**src/rtl/wb_pkg.sv**
```systemverilog
// Shared constants, source ids and request payload type for the writeback arbiter.
package wb_pkg;

  localparam int unsigned NUM_SRC   = 3;
  localparam int unsigned PREG_W    = 7;
  localparam int unsigned DATA_W    = 32;
  localparam int unsigned ROB_W     = 4;
  localparam int unsigned SRC_IDX_W = 2;

  typedef enum logic [SRC_IDX_W-1:0] {
    SRC_ALU1 = 2'd0,
    SRC_ALU2 = 2'd1,
    SRC_MEM  = 2'd2
  } src_e;

  typedef struct packed {
    logic [PREG_W-1:0] preg;
    logic [DATA_W-1:0] data;
    logic [ROB_W-1:0]  rob;
    logic              wen;
  } wb_req_t;

  // Advance a source index modulo NUM_SRC.
  function automatic logic [SRC_IDX_W-1:0] wrap_inc(input logic [SRC_IDX_W-1:0] idx);
    return (idx == SRC_IDX_W'(NUM_SRC - 1)) ? '0 : idx + SRC_IDX_W'(1);
  endfunction

endpackage

```
**src/rtl/wb_arbiter_if.sv**
```systemverilog
// Execute-stage result handshake plus regfile write / ROB completion bus.
interface wb_arbiter_if;
  import wb_pkg::*;

  logic [NUM_SRC-1:0]        src_valid;
  logic [NUM_SRC-1:0]        src_ready;
  logic [NUM_SRC*PREG_W-1:0] src_preg;
  logic [NUM_SRC*DATA_W-1:0] src_data;
  logic [NUM_SRC*ROB_W-1:0]  src_rob;
  logic [NUM_SRC-1:0]        src_wen;

  logic              wr_en_1;
  logic              wr_en_2;
  logic [PREG_W-1:0] wr_rd_1;
  logic [PREG_W-1:0] wr_rd_2;
  logic [DATA_W-1:0] wr_data_1;
  logic [DATA_W-1:0] wr_data_2;
  logic              cmp_valid_1;
  logic              cmp_valid_2;
  logic [ROB_W-1:0]  cmp_rob_1;
  logic [ROB_W-1:0]  cmp_rob_2;

  // Arbiter side.
  modport slave (
    input  src_valid, src_preg, src_data, src_rob, src_wen,
    output src_ready,
    output wr_en_1, wr_en_2, wr_rd_1, wr_rd_2, wr_data_1, wr_data_2,
    output cmp_valid_1, cmp_valid_2, cmp_rob_1, cmp_rob_2
  );

  // Functional-unit / consumer side.
  modport master (
    output src_valid, src_preg, src_data, src_rob, src_wen,
    input  src_ready,
    input  wr_en_1, wr_en_2, wr_rd_1, wr_rd_2, wr_data_1, wr_data_2,
    input  cmp_valid_1, cmp_valid_2, cmp_rob_1, cmp_rob_2
  );

endinterface

```
**src/rtl/rr_pick2.sv**
```systemverilog
// Combinational round-robin picker: up to two valid sources, scanned from rr_i upward.
module rr_pick2
  import wb_pkg::*;
(
  input  logic [NUM_SRC-1:0]   valid_i,
  input  logic [SRC_IDX_W-1:0] rr_i,
  output logic [NUM_SRC-1:0]   grant_o,
  output logic                 slot1_vld_o,
  output logic [SRC_IDX_W-1:0] slot1_idx_o,
  output logic                 slot2_vld_o,
  output logic [SRC_IDX_W-1:0] slot2_idx_o
);

  logic [SRC_IDX_W-1:0] idx;

  always_comb begin
    grant_o     = '0;
    slot1_vld_o = 1'b0;
    slot1_idx_o = rr_i;
    slot2_vld_o = 1'b0;
    slot2_idx_o = rr_i;
    idx         = rr_i;
    for (int k = 0; k < NUM_SRC; k++) begin
      if (valid_i[idx]) begin
        if (!slot1_vld_o) begin
          slot1_vld_o  = 1'b1;
          slot1_idx_o  = idx;
          grant_o[idx] = 1'b1;
        end else if (!slot2_vld_o) begin
          slot2_vld_o  = 1'b1;
          slot2_idx_o  = idx;
          grant_o[idx] = 1'b1;
        end
      end
      idx = wrap_inc(idx);
    end
  end

endmodule

```
**src/rtl/wb_arbiter.sv**
```systemverilog
// Dual-port writeback arbiter: round-robin grants two of three FU results per cycle.
// Define WB_PERF_EN to add saturating perf_writes / perf_stalls counters.
module wb_arbiter
  import wb_pkg::*;
(
  input  logic        clk,
  input  logic        reset,
  wb_arbiter_if.slave bus
`ifdef WB_PERF_EN
  ,
  output logic [31:0] perf_writes,
  output logic [31:0] perf_stalls
`endif
);

  wb_req_t req [NUM_SRC];

  always_comb begin
    for (int i = 0; i < NUM_SRC; i++) begin
      req[i].preg = bus.src_preg[i*PREG_W +: PREG_W];
      req[i].data = bus.src_data[i*DATA_W +: DATA_W];
      req[i].rob  = bus.src_rob[i*ROB_W +: ROB_W];
      req[i].wen  = bus.src_wen[i];
    end
  end

  logic [SRC_IDX_W-1:0] rr_q, rr_d;
  logic [NUM_SRC-1:0]   grant;
  logic                 s1_vld, s2_vld;
  logic [SRC_IDX_W-1:0] s1_idx, s2_idx;

  rr_pick2 u_pick (
    .valid_i     (bus.src_valid),
    .rr_i        (rr_q),
    .grant_o     (grant),
    .slot1_vld_o (s1_vld),
    .slot1_idx_o (s1_idx),
    .slot2_vld_o (s2_vld),
    .slot2_idx_o (s2_idx)
  );

  assign bus.src_ready = grant;

  logic              wr_en_1_q, wr_en_1_d, wr_en_2_q, wr_en_2_d;
  logic [PREG_W-1:0] wr_rd_1_q, wr_rd_2_q;
  logic [DATA_W-1:0] wr_data_1_q, wr_data_2_q;
  logic              cmp_valid_1_q, cmp_valid_2_q;
  logic [ROB_W-1:0]  cmp_rob_1_q, cmp_rob_2_q;

  always_comb begin
    wr_en_1_d = s1_vld && req[s1_idx].wen && (req[s1_idx].preg != '0);
    // A duplicate preg on slot 2 would race slot 1's write; slot 1 wins.
    wr_en_2_d = s2_vld && req[s2_idx].wen && (req[s2_idx].preg != '0) &&
                !(wr_en_1_d && (req[s2_idx].preg == req[s1_idx].preg));
    rr_d = rr_q;
    if (s1_vld) begin
      rr_d = wrap_inc(s2_vld ? s2_idx : s1_idx);
    end
  end

  always_ff @(posedge clk) begin
    if (reset) begin
      rr_q          <= SRC_ALU1;
      wr_en_1_q     <= 1'b0;
      wr_en_2_q     <= 1'b0;
      wr_rd_1_q     <= '0;
      wr_rd_2_q     <= '0;
      wr_data_1_q   <= '0;
      wr_data_2_q   <= '0;
      cmp_valid_1_q <= 1'b0;
      cmp_valid_2_q <= 1'b0;
      cmp_rob_1_q   <= '0;
      cmp_rob_2_q   <= '0;
    end else begin
      rr_q          <= rr_d;
      wr_en_1_q     <= wr_en_1_d;
      wr_en_2_q     <= wr_en_2_d;
      cmp_valid_1_q <= s1_vld;
      cmp_valid_2_q <= s2_vld;
      if (s1_vld) begin
        wr_rd_1_q   <= req[s1_idx].preg;
        wr_data_1_q <= req[s1_idx].data;
        cmp_rob_1_q <= req[s1_idx].rob;
      end
      if (s2_vld) begin
        wr_rd_2_q   <= req[s2_idx].preg;
        wr_data_2_q <= req[s2_idx].data;
        cmp_rob_2_q <= req[s2_idx].rob;
      end
    end
  end

  assign bus.wr_en_1     = wr_en_1_q;
  assign bus.wr_en_2     = wr_en_2_q;
  assign bus.wr_rd_1     = wr_rd_1_q;
  assign bus.wr_rd_2     = wr_rd_2_q;
  assign bus.wr_data_1   = wr_data_1_q;
  assign bus.wr_data_2   = wr_data_2_q;
  assign bus.cmp_valid_1 = cmp_valid_1_q;
  assign bus.cmp_valid_2 = cmp_valid_2_q;
  assign bus.cmp_rob_1   = cmp_rob_1_q;
  assign bus.cmp_rob_2   = cmp_rob_2_q;

`ifdef WB_PERF_EN
  logic [31:0] perf_writes_q, perf_stalls_q;
  logic [32:0] writes_sum, stalls_sum;
  logic [1:0]  wr_cnt;
  logic        stall;

  always_comb begin
    wr_cnt     = {1'b0, wr_en_1_d} + {1'b0, wr_en_2_d};
    stall      = |(bus.src_valid & ~grant);
    writes_sum = {1'b0, perf_writes_q} + 33'(wr_cnt);
    stalls_sum = {1'b0, perf_stalls_q} + 33'(stall);
  end

  always_ff @(posedge clk) begin
    if (reset) begin
      perf_writes_q <= '0;
      perf_stalls_q <= '0;
    end else begin
      perf_writes_q <= writes_sum[32] ? '1 : writes_sum[31:0];
      perf_stalls_q <= stalls_sum[32] ? '1 : stalls_sum[31:0];
    end
  end

  assign perf_writes = perf_writes_q;
  assign perf_stalls = perf_stalls_q;
`endif

endmodule

```
**src/flat_wrapper.sv**
```systemverilog
// flat-port wrapper written by rule: the top's interface ports become plain ports
module wb_arbiter_flat import wb_pkg::*;
  (clk, reset, bus_src_valid, bus_src_preg, bus_src_data, bus_src_rob, bus_src_wen, bus_src_ready, bus_wr_en_1, bus_wr_en_2, bus_wr_rd_1, bus_wr_rd_2, bus_wr_data_1, bus_wr_data_2, bus_cmp_valid_1, bus_cmp_valid_2, bus_cmp_rob_1, bus_cmp_rob_2);
  wb_arbiter_if bus_i ();
  input  logic clk;
  input  logic reset;
  input wire logic [$bits(bus_i.src_valid)-1:0] bus_src_valid;
  input wire logic [$bits(bus_i.src_preg)-1:0] bus_src_preg;
  input wire logic [$bits(bus_i.src_data)-1:0] bus_src_data;
  input wire logic [$bits(bus_i.src_rob)-1:0] bus_src_rob;
  input wire logic [$bits(bus_i.src_wen)-1:0] bus_src_wen;
  output wire logic [$bits(bus_i.src_ready)-1:0] bus_src_ready;
  output wire logic [$bits(bus_i.wr_en_1)-1:0] bus_wr_en_1;
  output wire logic [$bits(bus_i.wr_en_2)-1:0] bus_wr_en_2;
  output wire logic [$bits(bus_i.wr_rd_1)-1:0] bus_wr_rd_1;
  output wire logic [$bits(bus_i.wr_rd_2)-1:0] bus_wr_rd_2;
  output wire logic [$bits(bus_i.wr_data_1)-1:0] bus_wr_data_1;
  output wire logic [$bits(bus_i.wr_data_2)-1:0] bus_wr_data_2;
  output wire logic [$bits(bus_i.cmp_valid_1)-1:0] bus_cmp_valid_1;
  output wire logic [$bits(bus_i.cmp_valid_2)-1:0] bus_cmp_valid_2;
  output wire logic [$bits(bus_i.cmp_rob_1)-1:0] bus_cmp_rob_1;
  output wire logic [$bits(bus_i.cmp_rob_2)-1:0] bus_cmp_rob_2;
  assign bus_i.src_valid = bus_src_valid;
  assign bus_i.src_preg = bus_src_preg;
  assign bus_i.src_data = bus_src_data;
  assign bus_i.src_rob = bus_src_rob;
  assign bus_i.src_wen = bus_src_wen;
  assign bus_src_ready = bus_i.src_ready;
  assign bus_wr_en_1 = bus_i.wr_en_1;
  assign bus_wr_en_2 = bus_i.wr_en_2;
  assign bus_wr_rd_1 = bus_i.wr_rd_1;
  assign bus_wr_rd_2 = bus_i.wr_rd_2;
  assign bus_wr_data_1 = bus_i.wr_data_1;
  assign bus_wr_data_2 = bus_i.wr_data_2;
  assign bus_cmp_valid_1 = bus_i.cmp_valid_1;
  assign bus_cmp_valid_2 = bus_i.cmp_valid_2;
  assign bus_cmp_rob_1 = bus_i.cmp_rob_1;
  assign bus_cmp_rob_2 = bus_i.cmp_rob_2;
  wb_arbiter u_core (.clk(clk), .reset(reset), .bus(bus_i));
endmodule
```
**config.mk**
```make
export PLATFORM = asap7
export DESIGN_NAME = wb_arbiter_flat
export DESIGN_NICKNAME = d
export VERILOG_FILES = /design/src/rtl/wb_pkg.sv /design/src/rtl/wb_arbiter_if.sv /design/src/rtl/rr_pick2.sv /design/src/rtl/wb_arbiter.sv /design/src/flat_wrapper.sv
export SDC_FILE = /design/constraint.sdc
export NUM_CORES = 1
export LEC_CHECK = 0
export BUFFER_PORTS_ARGS = -buffer_cell BUFx2_ASAP7_75t_R
export CAP_MARGIN = 25
export CELL_PAD_IN_SITES_DETAIL_PLACEMENT = 0
export CELL_PAD_IN_SITES_GLOBAL_PLACEMENT = 1
export CORE_MARGIN = 3
export CORE_UTILIZATION = 39
export CORNER = BC
export CTS_CLUSTER_DIAMETER = 50
export DETAILED_ROUTE_END_ITERATION = 7
export GPL_TIMING_DRIVEN = 0
export PLACE_DENSITY_LB_ADDON = 0.2
export REMOVE_ABC_BUFFERS = 1
export SYNTH_ARGS = -nofsm -noshare
export SYNTH_HDL_FRONTEND = slang
export SYNTH_SLANG_ARGS = --single-unit
```
**constraint.sdc**
```tcl
# times in ps, capacitances in fF
create_clock -name clk -period 360 [get_ports clk]
set_clock_uncertainty 10 [all_clocks]
set_input_delay 18 -clock clk [delete_from_list [all_inputs] [get_ports clk]]
set_output_delay 18 -clock clk [all_outputs]
set_load 2 [all_outputs]
```
# --- After elaboration in Yosys (flattened, before gate mapping) ---
# Cells that the tools add are included.
totals:
  ff_bits: 92
  inputBits: 137
classes:
  addsub: 3
  n_lt_le_gt_ge: 8
  n_eq_ne: 4
  mux: 43
  bitwise_logic: 4
  reduce_logical: 12
op_table:
  columns: ["operator", "count"]
  rows:
  - ["binary-select mux 44 bit (select 2 bit)", 2]
  - ["two-way mux 44 bit", 4]
  - ["two-way mux 2 bit", 13]
  - ["two-way mux 3 bit", 5]
  - ["nonzero test 7 bit", 2]
  - ["two-way mux 1 bit", 13]
  - ["logical AND 1 bit", 9]
  - ["less-than comparator 2 x 3 -> 1 bit (second input constant)", 3]
  - ["== test 7 bit", 1]
  - ["adder 2 x 1 -> 2 bit (second input constant)", 3]
  - ["binary-select mux 1 bit (select 2 bit)", 3]
  - ["demux 1 bit (select 2 bit)", 3]
  - ["== test 2 bit (second input constant)", 3]
  - ["greater-or-equal comparator 2 x 1 -> 1 bit (second input constant)", 3]
  - ["greater-or-equal comparator 3 bit (second input constant)", 2]
  - ["NOT 2 -> 3 bit", 2]
  - ["bitwise OR 3 bit", 2]
  - ["zero test 1 bit", 1]

# --- Depth between registers and ports, before layout ---
# Gate-level depths: netlist (run 1).
logic_depth:
  depth_word: 16
  mapped_depth: 11
  mapped_depth_nobuf: 8

# --- By module ---
# Synthesis (run 1) repeated with hierarchy kept, for this count alone.
hier_totals:
  cells_unflattened: 753
  hier_area_um2: 86.736
by_module_without_submodules:
  columns: ["mod", "instances", "cells_per_inst", "area_each_um2", "seq_area_each_um2"]
  rows:
  - ["wb_arbiter", 1, 717, 83.135, 26.827]
  - ["rr_pick2", 1, 36, 3.601, 0.000]

# --- Least setup slack after synthesis (run 1) ---
# Ideal clock, no wire load.
synth_path:
  path_kind: "register to register"
  startpoint: "register u_core.rr_q[0]"
  endpoint: "register u_core.wr_en_2_q, in the netlist u_core.bus.wr_en_2"
  setup_ps: 6.9
  arrival_time_ps: 248.4
  required_time_ps: 343.1
  slack_ps: 94.6
  path_stages_with_launch: 11
  n_path_buf: 2
  path_cell_list: "DFFHQNx1 > BUFx3 > NOR2x1 > AOI22x1 > BUFx2 > AND3x1 > AO21x1 > AO32x1 > NAND2x1 > OR5x1 > OA21x2"
synth_via:
  elab_chain_cells: 16
  elab_cells_between_ends: 46
  classes_between: "add/sub (2); eq/ne (3); mux (30); bitwise (2); reduce/logical (9)"
synth_rtl:
  columns: ["element", "line_no", "rtl"]
  rows:
  - ["start: declaration", "wb_arbiter.sv:27", "logic [SRC_IDX_W-1:0] rr_q, rr_d;"]
  - ["start signal: assignment", "wb_arbiter.sv:75", "rr_q <= rr_d;"]
  - ["adder 2 x 1 -> 2 bit, or another cell as far along", "wb_pkg.sv:25", "return (idx == SRC_IDX_W'(NUM_SRC - 1)) ? '0 : idx + SRC_IDX_W'(1);"]
  - ["two-way mux 2 bit / two-way mux 1 bit (equally long branches)", "wb_pkg.sv:25, rr_pick2.sv:24", null]
  - ["adder 2 x 1 -> 2 bit, or another cell as far along", "wb_pkg.sv:25", null]
  - ["two-way mux 2 bit, or another cell as far along", "wb_pkg.sv:25", null]
  - ["binary-select mux 1 bit (select 2 bit), or another cell as far along", "rr_pick2.sv:24", "if (valid_i[idx]) begin"]
  - ["two-way mux 1 bit (not written as such), or another cell as far along", "rr_pick2.sv:24", null]
  - ["two-way mux 2 bit, on equally long branches", "rr_pick2.sv:24, rr_pick2.sv:25", null]
  - ["NOT 2 -> 3 bit (not written as such) / two-way mux 2 bit (equally long branches)", "wb_arbiter.sv:51, wb_arbiter.sv:54, rr_pick2.sv:24", null]
  - ["binary-select mux 44 bit (select 2 bit) / NOT 2 -> 3 bit (equally long branches)", "wb_arbiter.sv:51, wb_arbiter.sv:54, wb_arbiter.sv:53", null]
  - ["two-way mux 44 bit / binary-select mux 44 bit (select 2 bit) (equally long branches)", null, null]
  - ["two-way mux 44 bit, on equally long branches", null, null]
  - ["nonzero test 7 bit, or another cell as far along", "wb_arbiter.sv:51", "wr_en_1_d = s1_vld && req[s1_idx].wen && (req[s1_idx].preg != '0);"]
  - ["logical AND 1 bit / == test 7 bit (equally long branches)", "wb_arbiter.sv:51, wb_arbiter.sv:54", null]
  - ["logical AND 1 bit", "wb_arbiter.sv:54", "!(wr_en_1_d && (req[s2_idx].preg == req[s1_idx].preg));"]
  - ["zero test 1 bit", "wb_arbiter.sv:54", null]
  - ["logical AND 1 bit *", "wb_arbiter.sv:53", "wr_en_2_d = s2_vld && req[s2_idx].wen && (req[s2_idx].preg != '0) &&"]
  - ["end signal: assignment", "wb_arbiter.sv:77", "wr_en_2_q <= wr_en_2_d;"]
  - ["end: declaration", "wb_arbiter.sv:44", "logic wr_en_1_q, wr_en_1_d, wr_en_2_q, wr_en_2_d;"]
# Every way passes the cells marked *; elsewhere a longest branch is shown, timed or not. The select of a mux whose other input is x is not followed.
# A chain may end at the register's enable or synchronous reset.

# --- Final worst setup path (run 1) ---
# Ends and elaborated chain as after synthesis.

==> reports/qor.yml, run 1 <==
clock_tree:
  cts_sinks: 92
  cts-htree-levels: 3
  tritoncts: "done"
  cts_buffer_depth: 2
  clk_latency_ps: 50
  cts_buffers: 9
  clkTransAtPathRegs_ps: 23
  cts.root.buffer_cell: "BUFx4"
final_layout:
  final_common_cell: "BUFx2"
  post-route-util: 0.533
  multiInputGateArea_um2: 49.8
  drive_gt1_frac: 0.524
  seq_area_um2: 26.9
  n_fill_cell: 1178
  mostFrequentLayoutCells: "330 x BUFx2, 101 x INVx1, 91 x AO21x1"
  num-nets-final: 1150
  antenna_cells: 0
  design_area_um2: 115
  syn2layout_area_growth_pct: 33.4
sta:
  timing.fmax_ghz: 2.90
  grt_setup_unrepaired: "no"
  setup_viol: 0
  slew-limit-headroom: 0.615
  worst_pin_slew_ps: 123
  final.period_utilization: 0.958
  period_needed_ps: 345
  finalHoldViolCount: 0
  finalWorstSetupSlack_ps: 15.2
  drv_slew: 0
global_routing:
  grt_pass1_wl_um: 4700
  grt_max_degree: 54
  grt_pass1_vias: 7959
  track_usage: 0.0879
  overflow: 0
synthesis:
  synthXorXnorAreaFrac: 0.0170
  synthCells: 727
  synth.avg_cell_area_um2: 0.119
  synth_top_cells_by_area: "DFFHQNx1 31%, OA211x2 10%, AO221x1 9.8%"
  synth_top_cell_area_share: 0.310
  synth-compound-area-share: 0.395
  synth_comb_area_leader: "compound AO/OA/AOI/OAI gates"
  ys_ff_latch: 92
  synth_area_um2: 86.5
  ys_seq_area_frac: 0.310
  yosys.area.top_type: "DFFHQNx1"
  yosysUniqueCellTypes: 31
  synthAdderAreaFrac: 0.00152
  yosysWarningCount: 1
  synthSimpleGateAreaFrac: 0.160
worst_setup_path:
  crit_buf_inv: 2
  max_stage_delay_ps: 64
  startpoint_type: "flip-flop"
  cp_top_family: "compound AO/OA/AOI/OAI gates"
  path_max_fanout: 22
  critical_path_class: "reg -> reg"
  worst_path_max_delay_cell: "DFFHQNx2"
  crit_top_cell: "BUFx12f"
  cp_data_arrival_time_ps: 388
  path_cells: "NOR2x1 -> AOI22x1 -> BUFx12f -> NAND2x2 -> BUFx12f -> AO21x1 -> AO32x1 -> XOR2x2 -> OR4x1 -> OA21x2"
  cp.required_ps: 403
  worstSetupEndpointType: "flip-flop"
floorplanning:
  initial_core_util: 0.400
  ios: 230
  fp-row-count: 54
  die_area_um2: 437
  core_area_um2: 217
  fp.dieH_um: 20.9
  die_w_um: 20.9
power_and_ir_drop:
  power.total_uw: 1290
  peakVddDrop_mv: 3.15
  power_per_cell_area_nw_per_um2: 11200
  cellLeakagePower_uw: 0.0704
min_path:
  hold_class: "in -> reg"
route:
  avgViaCountPerCell: 7.83
  remaining_drc_errors: 0
  drt_wl_total_um: 3350
  vias: 8817
  drtIter0Drc: 321
  dr_wl_m4_um: 559
  m3WireLength_um: 1400
  wirelength_m2_um: 1080
  avgRoutedWirePerCell_um: 2.97
  dr.pass1.iters: 4
  drtAntennaViolNets: 0
placed_design:
  dp_hpwl_um: 2440
  gp_congestion: 0.550
  place_ws_ps: -33.7
  dpl-instance-area_um2: 105
  portBuffers: 229
run_status:
  status: "completed"
run:
  drv_cap: 0
## synth_stat cells (all sizes together)
cell type / count
AND2: 45
AND3: 46
AO21: 91
AO22: 20
AO221: 58
AO32: 25
AOI21: 3
AOI22: 2
BUF: 72
DFFHQN: 92
INV: 102
MAJ: 1
NAND2: 15
NAND3: 1
NOR2: 13
NOR3: 2
OA21: 14
OA211: 76
OA22: 1
OA222: 6
OAI21: 1
OR2: 14
OR3: 11
OR4: 5
OR5: 2
XNOR2: 3
XOR2: 6
## per-stage QoR
step,TNS (ps),instances,hold slack [ps]
6_report,0,1126,1.56
5_1_grt,0,1126,1.27
4_1_cts,0,1125,0.359
3_5_place_dp,-79.5,1009,24.3
3_3_place_gp,-7022,992,23.1
2_1_floorplan,-1129,655,3.86
## final cells by class
class	count	area share
sequential	92	0.233
timing repair buffer	347	0.247
clock inverter	3	0.00480
multi-input combinational	461	0.431
inverter	102	0.0388
tap	108	0.0273
clock buffer	13	0.0182
## layer usage
| metal | track usage | part of all wire | vias to the layer above |
|---|---|---|---|
| M1 | - | - | 3235 |
| M4 | 0.0497 | 0.17 | 198 |
| M5 | 0.0488 | 0.091 | 4 |
| M2 | 0.177 | 0.32 | 4596 |
| M7 | 0 | 0 | - |
| M6 | 0 | 0 | 0 |
| M3 | 0.159 | 0.42 | 784 |
## flip-flops by register name (all words and copies together), names as in the netlist
| name | count |
|---|---|
| u_core.bus.cmp_rob_2 | 4 |
| u_core.bus.wr_en_2 | 1 |
| u_core.bus.wr_data_2 | 32 |
| u_core.bus.wr_rd_2 | 7 |
| u_core.bus.wr_data_1 | 32 |
| u_core.bus.wr_rd_1 | 7 |
| u_core.bus.cmp_rob_1 | 4 |
| u_core.bus.wr_en_1 | 1 |
| u_core.rr_q | 2 |
| u_core.bus.cmp_valid_1 | 1 |
| u_core.bus.cmp_valid_2 | 1 |
## worst register-to-register path: stages (launching register included)
cell and delay [ps]:
DFFHQNx2 64, NOR2x1 34, AOI22x1 32, BUFx12f 21, NAND2x2 31, BUFx12f 27
AO21x1 28, AO32x1 32, XOR2x2 24, OR4x1 26, OA21x2 17
## report_power, final
group	switching [uW]	internal, uW
Combinational	237	278
Sequential	14.7	442
Clock	157	164
Total	408	884
## logic make-up (layout without fill, tap and decap cells)
family | Yosys count | after routing
and+or+nand+nor | 154 | 154
adders and majority gates | 1 | 1
buffers and inverters | 174 | 465
DFF | 92 | 92
AOI/OAI and AO/OA | 297 | 297
xor gates and xnor gates | 9 | 9
## final timing paths
path                                               from                      end  slack, ps  cells after the start
worst min-delay path                   bus_src_preg[19]    u_core.bus.wr_rd_1[5]          2                      3
worst max register to register           u_core.rr_q[0]       u_core.bus.wr_en_2         15                     10
worst min register to register  u_core.bus.wr_data_1[4]  u_core.bus.wr_data_1[4]         42                      2
worst max-delay path                     u_core.rr_q[0]       u_core.bus.wr_en_2         15                     10
## timing repair
action | 4_1_cts | 5_1_grt
hold buffers | 100 | 0
endpoints found under the setup margin | 21 | 1
endpoints found under the hold margin | 80 | 0
setup buffers | 0 | 1
gates resized for setup | 2 | 3
No activity file was read; power rests on OpenSTA's default activity.
==> run 2, diff against run 1 <==
Settings changed: CAP_MARGIN 25 to default, CELL_PAD_IN_SITES_DETAIL_PLACEMENT 0 to 1.
==> run 2 against run 1 <==
Combinational power fell by 1%. Via count rose by 3.2%. Sequential share of layout area rose by 0.58 points. Final cell count fell by 0.62%. Die area did not move. Clock power fell by 6%. Setup slack got worse by 5.0 ps. Sequential cell count did not move. Non-clock buffer count fell by 16. Critical path type unchanged. Largest cell class unchanged.
==> reports/qor.yml, run 2 (same netlist as run 1, synthesis figures left out) <==
run_status:
  status: "completed"  # unchanged
sta:
  timing.fmax_ghz: 2.86  # was 2.90 GHz
  grt_setup_unrepaired: "no"  # unchanged
  setup_viol: 0  # unchanged
  drv_slew: 0  # unchanged
  whs_ps: 3.12  # was 1.56 ps
  finalHoldViolCount: 0  # unchanged
  worst_pin_slew_ps: 237  # was 123 ps
  finalWorstSetupSlack_ps: 10.2  # was 15.2 ps
  slew-limit-headroom: 0.258  # was 0.615
  period_needed_ps: 350  # was 345 ps
  final.period_utilization: 0.972  # was 0.958
placed_design:
  gp_congestion: 0.550  # unchanged
  place_ws_ps: -182  # was -33.7 ps
  dp_hpwl_um: 2380  # was 2440 um
  portBuffers: 229  # unchanged
  dpl-instance-area_um2: 101  # was 105 um^2
clock_tree:
  cts.root.buffer_cell: "BUFx4"  # unchanged
  cts_buffers: 9  # unchanged
  clk_latency_ps: 51  # was 50 ps
  tritoncts: "done"  # unchanged
  cts-htree-levels: 3  # unchanged
  clkTransAtPathRegs_ps: 23  # about the same
  cts_sinks: 92  # unchanged
  cts_buffer_depth: 2  # unchanged
final_layout:
  drive_gt1_frac: 0.517  # was 0.524
  antenna_cells: 0  # unchanged
  num-nets-final: 1143  # was 1,150
  design_area_um2: 112  # was 115 um^2
  final_common_cell: "BUFx2"  # unchanged
  syn2layout_area_growth_pct: 30.1  # was 33.4%
  n_fill_cell: 1627  # was 1,178
  mostFrequentLayoutCells: "330 x BUFx2, 100 x INVx1, 91 x AO21x1, 91 x DFFHQNx1, 76 x OA211x2"  # was 330 x BUFx2, 101 x INVx1, 91 x AO21x1
route:
  avgViaCountPerCell: 8.13  # was 7.83
  drt_wl_total_um: 3810  # was 3350 um
  dr.pass1.iters: 4  # unchanged
  avgRoutedWirePerCell_um: 3.41  # was 2.97 um
  drtAntennaViolNets: 0  # unchanged
  remaining_drc_errors: 0  # unchanged
  drtIter0Drc: 300  # was 321
  vias: 9102  # was 8,817
floorplanning:
  die_w_um: 20.9  # unchanged
  fp.dieH_um: 20.9  # unchanged
  core_area_um2: 217  # unchanged
  fp-row-count: 54  # unchanged
  die_area_um2: 437  # unchanged
  ios: 230  # unchanged
  initial_core_util: 0.400  # unchanged
power_and_ir_drop:
  cellLeakagePower_uw: 0.0657  # was 0.0704 uW
  power_per_cell_area_nw_per_um2: 11300  # was 11,200 nW/um^2
  peakVddDrop_mv: 2.85  # was 3.15 mV
global_routing:
  track_usage: 0.0989  # was 0.0879
  overflow: 0  # unchanged
  grt_max_degree: 54  # unchanged
  grt_pass1_wl_um: 5230  # was 4700 um
  grt_pass1_vias: 8490  # was 7,959
worst_setup_path:
  cp.required_ps: 403  # about the same
  worstSetupEndpointType: "flip-flop"  # unchanged
  path_max_fanout: 24  # was 22
  startpoint_type: "flip-flop"  # unchanged
  cp_data_arrival_time_ps: 393  # was 388 ps
  critical_path_class: "reg -> reg"  # unchanged
min_path:
  hold_class: "in -> reg"  # unchanged
run:
  drv_cap: 0  # unchanged
## run 2: power breakdown
part | internal [uW] | total, uW | switching [uW] | leakage (uW)
Sequential | 442 | 458 | 16.2 | 0.0149
Clock | 146 | 302 | 155 | 0.00196
Combinational | 261 | 508 | 246 | 0.0489
## run 2: routing by layer
metal  wire, um  GRT usage
M7            0          0
M6            3          0
M5          335     0.0506
M4          620     0.0607
M3         1670      0.192
M2         1180      0.183
## run 2: timing repair
action / CTS / global route
setup buffers: 1 / 0
gates cloned: 7 / 2
pin swaps: 5 / 2
hold buffers: 100 / 0
hold endpoints to repair: 80 / 0
setup endpoints to repair: 82 / 45
gates resized for setup: 7 / 4
## run 2: path summary, 6_finish.rpt
| kind | start | end | slack [ps] | cells after the start |
|---|---|---|---|---|
| worst max register to register | u_core.rr_q[1] | u_core.bus.wr_en_2 | 10 | 8 |
| worst max-delay path | u_core.rr_q[1] | u_core.bus.wr_en_2 | 10 | 8 |
| worst min register to register | u_core.bus.wr_data_1[4] | u_core.bus.wr_data_1[4] | 42 | 2 |
| worst min-delay path | bus_src_preg[19] | u_core.bus.wr_rd_1[5] | 3 | 3 |
## run 2: metrics by stage
step	setup TNS [ps]	total power, uW	utilization	std cells
global route	0	1300	0.520	1119
floorplan	-1129	792	-	655
detailed placement	-7195	942	0.467	993
CTS	0	1260	0.518	1117
global placement	-7022	938	0.465	992
finish	0	1270	0.520	1119
## run 2: layout make-up
cell class / instances / area, um^2 / share of cell area
Multi-Input combinational cell: 470 / 51.1 / 0.455
Sequential cell: 92 / 26.9 / 0.239
Timing Repair Buffer: 331 / 24.4 / 0.217
Inverter: 102 / 4.49 / 0.0399
Tap cell: 108 / 3.15 / 0.0280
Clock buffer: 12 / 1.87 / 0.0166
Clock inverter: 4 / 0.612 / 0.00544
## run 2: critical path, stage by stage, from the launching register on
cell and delay (ps):
DFFHQNx3 78, NAND2x1 50, AOI22x1 54, NAND2x2 32
AO21x1 18, AO32x1 27, XOR2x2 25, OR4x1 26
OA21x2 17
==> run 3, diff against run 2 <==
Settings changed: PLACE_DENSITY_LB_ADDON 0.2 to 0.1.
==> run 3 against run 2 <==
Cell area about the same. First-iteration DRC count up 7.0%. Combinational power about the same. Critical path depth unchanged. Maximum frequency down 2.7%. Hold slack worse by 0.50 ps. Core utilization about the same. Final cell count about the same. Sequential share of layout area about the same. Wire length down 0.21%. Via count up 0.35%. Critical endpoint unchanged.
==> reports/qor.yml, run 3 (same netlist as run 1, synthesis figures left out) <==
power_and_ir_drop:
  pwr-share-seq: 0.364  # was 0.361
  pwr-share-clk: 0.230  # was 0.238
  internal_power_uw: 837  # was 850 uW
  peakVddDrop_mv: 2.71  # was 2.85 mV
  combPwrFrac: 0.405  # was 0.401
  p_sw_uw: 419  # was 418 uW
  switching_share: 0.334  # was 0.330
  power.total_uw: 1260  # was 1270 uW
  power_per_cell_area_nw_per_um2: 11200  # was 11,300 nW/um^2
  cellLeakagePower_uw: 0.0655  # was 0.0657 uW
clock_tree:
  cts.root.buffer_cell: "BUFx4"  # unchanged
  clkTransAtPathRegs_ps: 23  # about the same
  cts-htree-levels: 3  # unchanged
  cts_sinks: 92  # unchanged
  cts_buffer_depth: 2  # unchanged
  cts_buffers: 9  # unchanged
  tritoncts: "done"  # unchanged
  clk_latency_ps: 51  # about the same
sta:
  drv_slew: 0  # unchanged
  period_needed_ps: 359  # was 350 ps
  worst_pin_slew_ps: 257  # was 237 ps
  timing.fmax_ghz: 2.78  # was 2.86 GHz
  grt_setup_unrepaired: "no"  # unchanged
  slew-limit-headroom: 0.198  # was 0.258
  setup_viol: 0  # unchanged
  final.period_utilization: 0.999  # was 0.972
  whs_ps: 2.63  # was 3.12 ps
  finalHoldViolCount: 0  # unchanged
route:
  dr.pass1.iters: 4  # unchanged
  dr_wl_m4_um: 602  # was 620 um
  drtAntennaViolNets: 0  # unchanged
  drtIter0Drc: 321  # was 300
  vias: 9134  # was 9,102
  remaining_drc_errors: 0  # unchanged
  wirelength_m2_um: 1240  # was 1180 um
  m3WireLength_um: 1650  # was 1670 um
  avgRoutedWirePerCell_um: 3.40  # was 3.41 um
  avgViaCountPerCell: 8.16  # was 8.13
  drt_wl_total_um: 3800  # was 3810 um
final_layout:
  design_area_um2: 112  # about the same
  mostFrequentLayoutCells: "330 x BUFx2, 101 x INVx1, 91 x AO21x1, 91 x DFFHQNx1, 76 x OA211x2"  # was 330 x BUFx2, 100 x INVx1, 91 x AO21x1, 91 x DFFHQNx1, 76 x OA211x2
  post-route-util: 0.519  # was 0.520
  syn2layout_area_growth_pct: 30.0  # was 30.1%
  final_common_cell: "BUFx2"  # unchanged
  num-nets-final: 1144  # was 1,143
  drive_gt1_frac: 0.516  # was 0.517
  fin_cells: 1120  # was 1,119
  n_fill_cell: 1644  # was 1,627
  antenna_cells: 0  # unchanged
worst_setup_path:
  reg2reg_slack_ps: 0.5  # was 10 ps
  critical_path_class: "reg -> reg"  # unchanged
  startpoint_type: "flip-flop"  # unchanged
  cp.required_ps: 395  # was 403 ps
  path_max_fanout: 24  # unchanged
  path_cells: "NAND2x1 -> AOI22x1 -> AO21x1 -> AO32x1 -> OR4x1 -> NOR3x1 -> OR5x1 -> OA21x2"  # was NAND2x1 -> AOI22x1 -> NAND2x2 -> AO21x1 -> AO32x1 -> XOR2x2 -> OR4x1 -> OA21x2
  cp_data_arrival_time_ps: 395  # was 393 ps
  worstSetupEndpointType: "flip-flop"  # unchanged
  worst_path_max_delay_cell: "DFFHQNx2"  # was DFFHQNx3
  max_stage_delay_ps: 79  # was 78 ps
placed_design:
  dpl-instance-area_um2: 101  # unchanged
  dp_hpwl_um: 2380  # about the same
  gp_congestion: 0.552  # was 0.550
  portBuffers: 229  # unchanged
  post-place-cells: 993  # unchanged
global_routing:
  overflow: 0  # unchanged
  grt_pass1_vias: 8479  # was 8,490
  track_usage: 0.0996  # was 0.0989
  grt_pass1_wl_um: 5290  # was 5230 um
  grt_max_degree: 47  # was 54
floorplanning:
  fp-row-count: 54  # unchanged
  ios: 230  # unchanged
  initial_core_util: 0.400  # unchanged
  fp.dieH_um: 20.9  # unchanged
  core_area_um2: 217  # unchanged
  die_w_um: 20.9  # unchanged
  die_area_um2: 437  # unchanged
min_path:
  hold_class: "in -> reg"  # unchanged
run:
  drv_cap: 0  # unchanged
run_status:
  status: "completed"  # unchanged
-- run 3: timing repair --
item | in CTS | in global routing
hold buffers | 101 | 0
setup endpoints to repair | 88 | 2
endpoints found under the hold margin | 81 | 0
gates cloned | 8 | 1
resized for setup | 8 | 0
setup buffers | 1 | 0
pin swaps | 5 | 1
-- run 3: power groups by stage --
stage | clock network [uW] | registers [uW] | logic (uW)
floorplan | 0 | 470 | 321
global placement | 0 | 472 | 469
detailed placement | 0 | 472 | 473
CTS | 290 | 458 | 508
global route | 302 | 460 | 531
finish | 289 | 458 | 509
-- run 3: worst paths after layout --
| check | startpoint | endpoint | cells after the start |
|---|---|---|---|
| min | bus_src_preg[19] | u_core.bus.wr_rd_1[5] | 3 |
| min reg2reg | u_core.bus.wr_data_1[28] | u_core.bus.wr_data_1[28] | 2 |
| max | u_core.rr_q[1] | u_core.bus.wr_en_2 | 8 |
| max reg2reg | u_core.rr_q[1] | u_core.bus.wr_en_2 | 8 |
-- run 3: layout make-up --
| type | instances | area, um^2 | area share |
|---|---|---|---|
| well taps | 108 | 3.15 | 0.0280 |
| inverters | 102 | 4.48 | 0.0398 |
| multi-input cells | 470 | 51.1 | 0.455 |
| clock buffers | 12 | 1.71 | 0.0152 |
| clock inverters | 4 | 0.642 | 0.00571 |
| repair buffers | 332 | 24.5 | 0.218 |
| flip-flops and latches | 92 | 26.8 | 0.239 |
-- run 3: critical path, delay by kind of cell (launching register included) --
kind | cells | cell delay, ps
DFF | 1 | 79
and+or+nand+nor | 4 | 119
AOI/OAI and AO/OA | 4 | 130
-- run 3: per-stage QoR --
step / TNS [ps] / setup slack, ps
floorplan: -1129 / -71.9
global placement: -7715 / -183
detailed placement: -8084 / -186
CTS: 0 / 2.07
global route: 0 / 0.537
finish: 0 / 0.509
-- run 3: metal layers --
layer | global-route usage | vias to the layer above
M1 | - | 3246
M4 | 0.0595 | 183
M2 | 0.196 | 4912
M3 | 0.185 | 789
M6 | 0 | 0
M7 | 0 | -
M5 | 0.0507 | 4
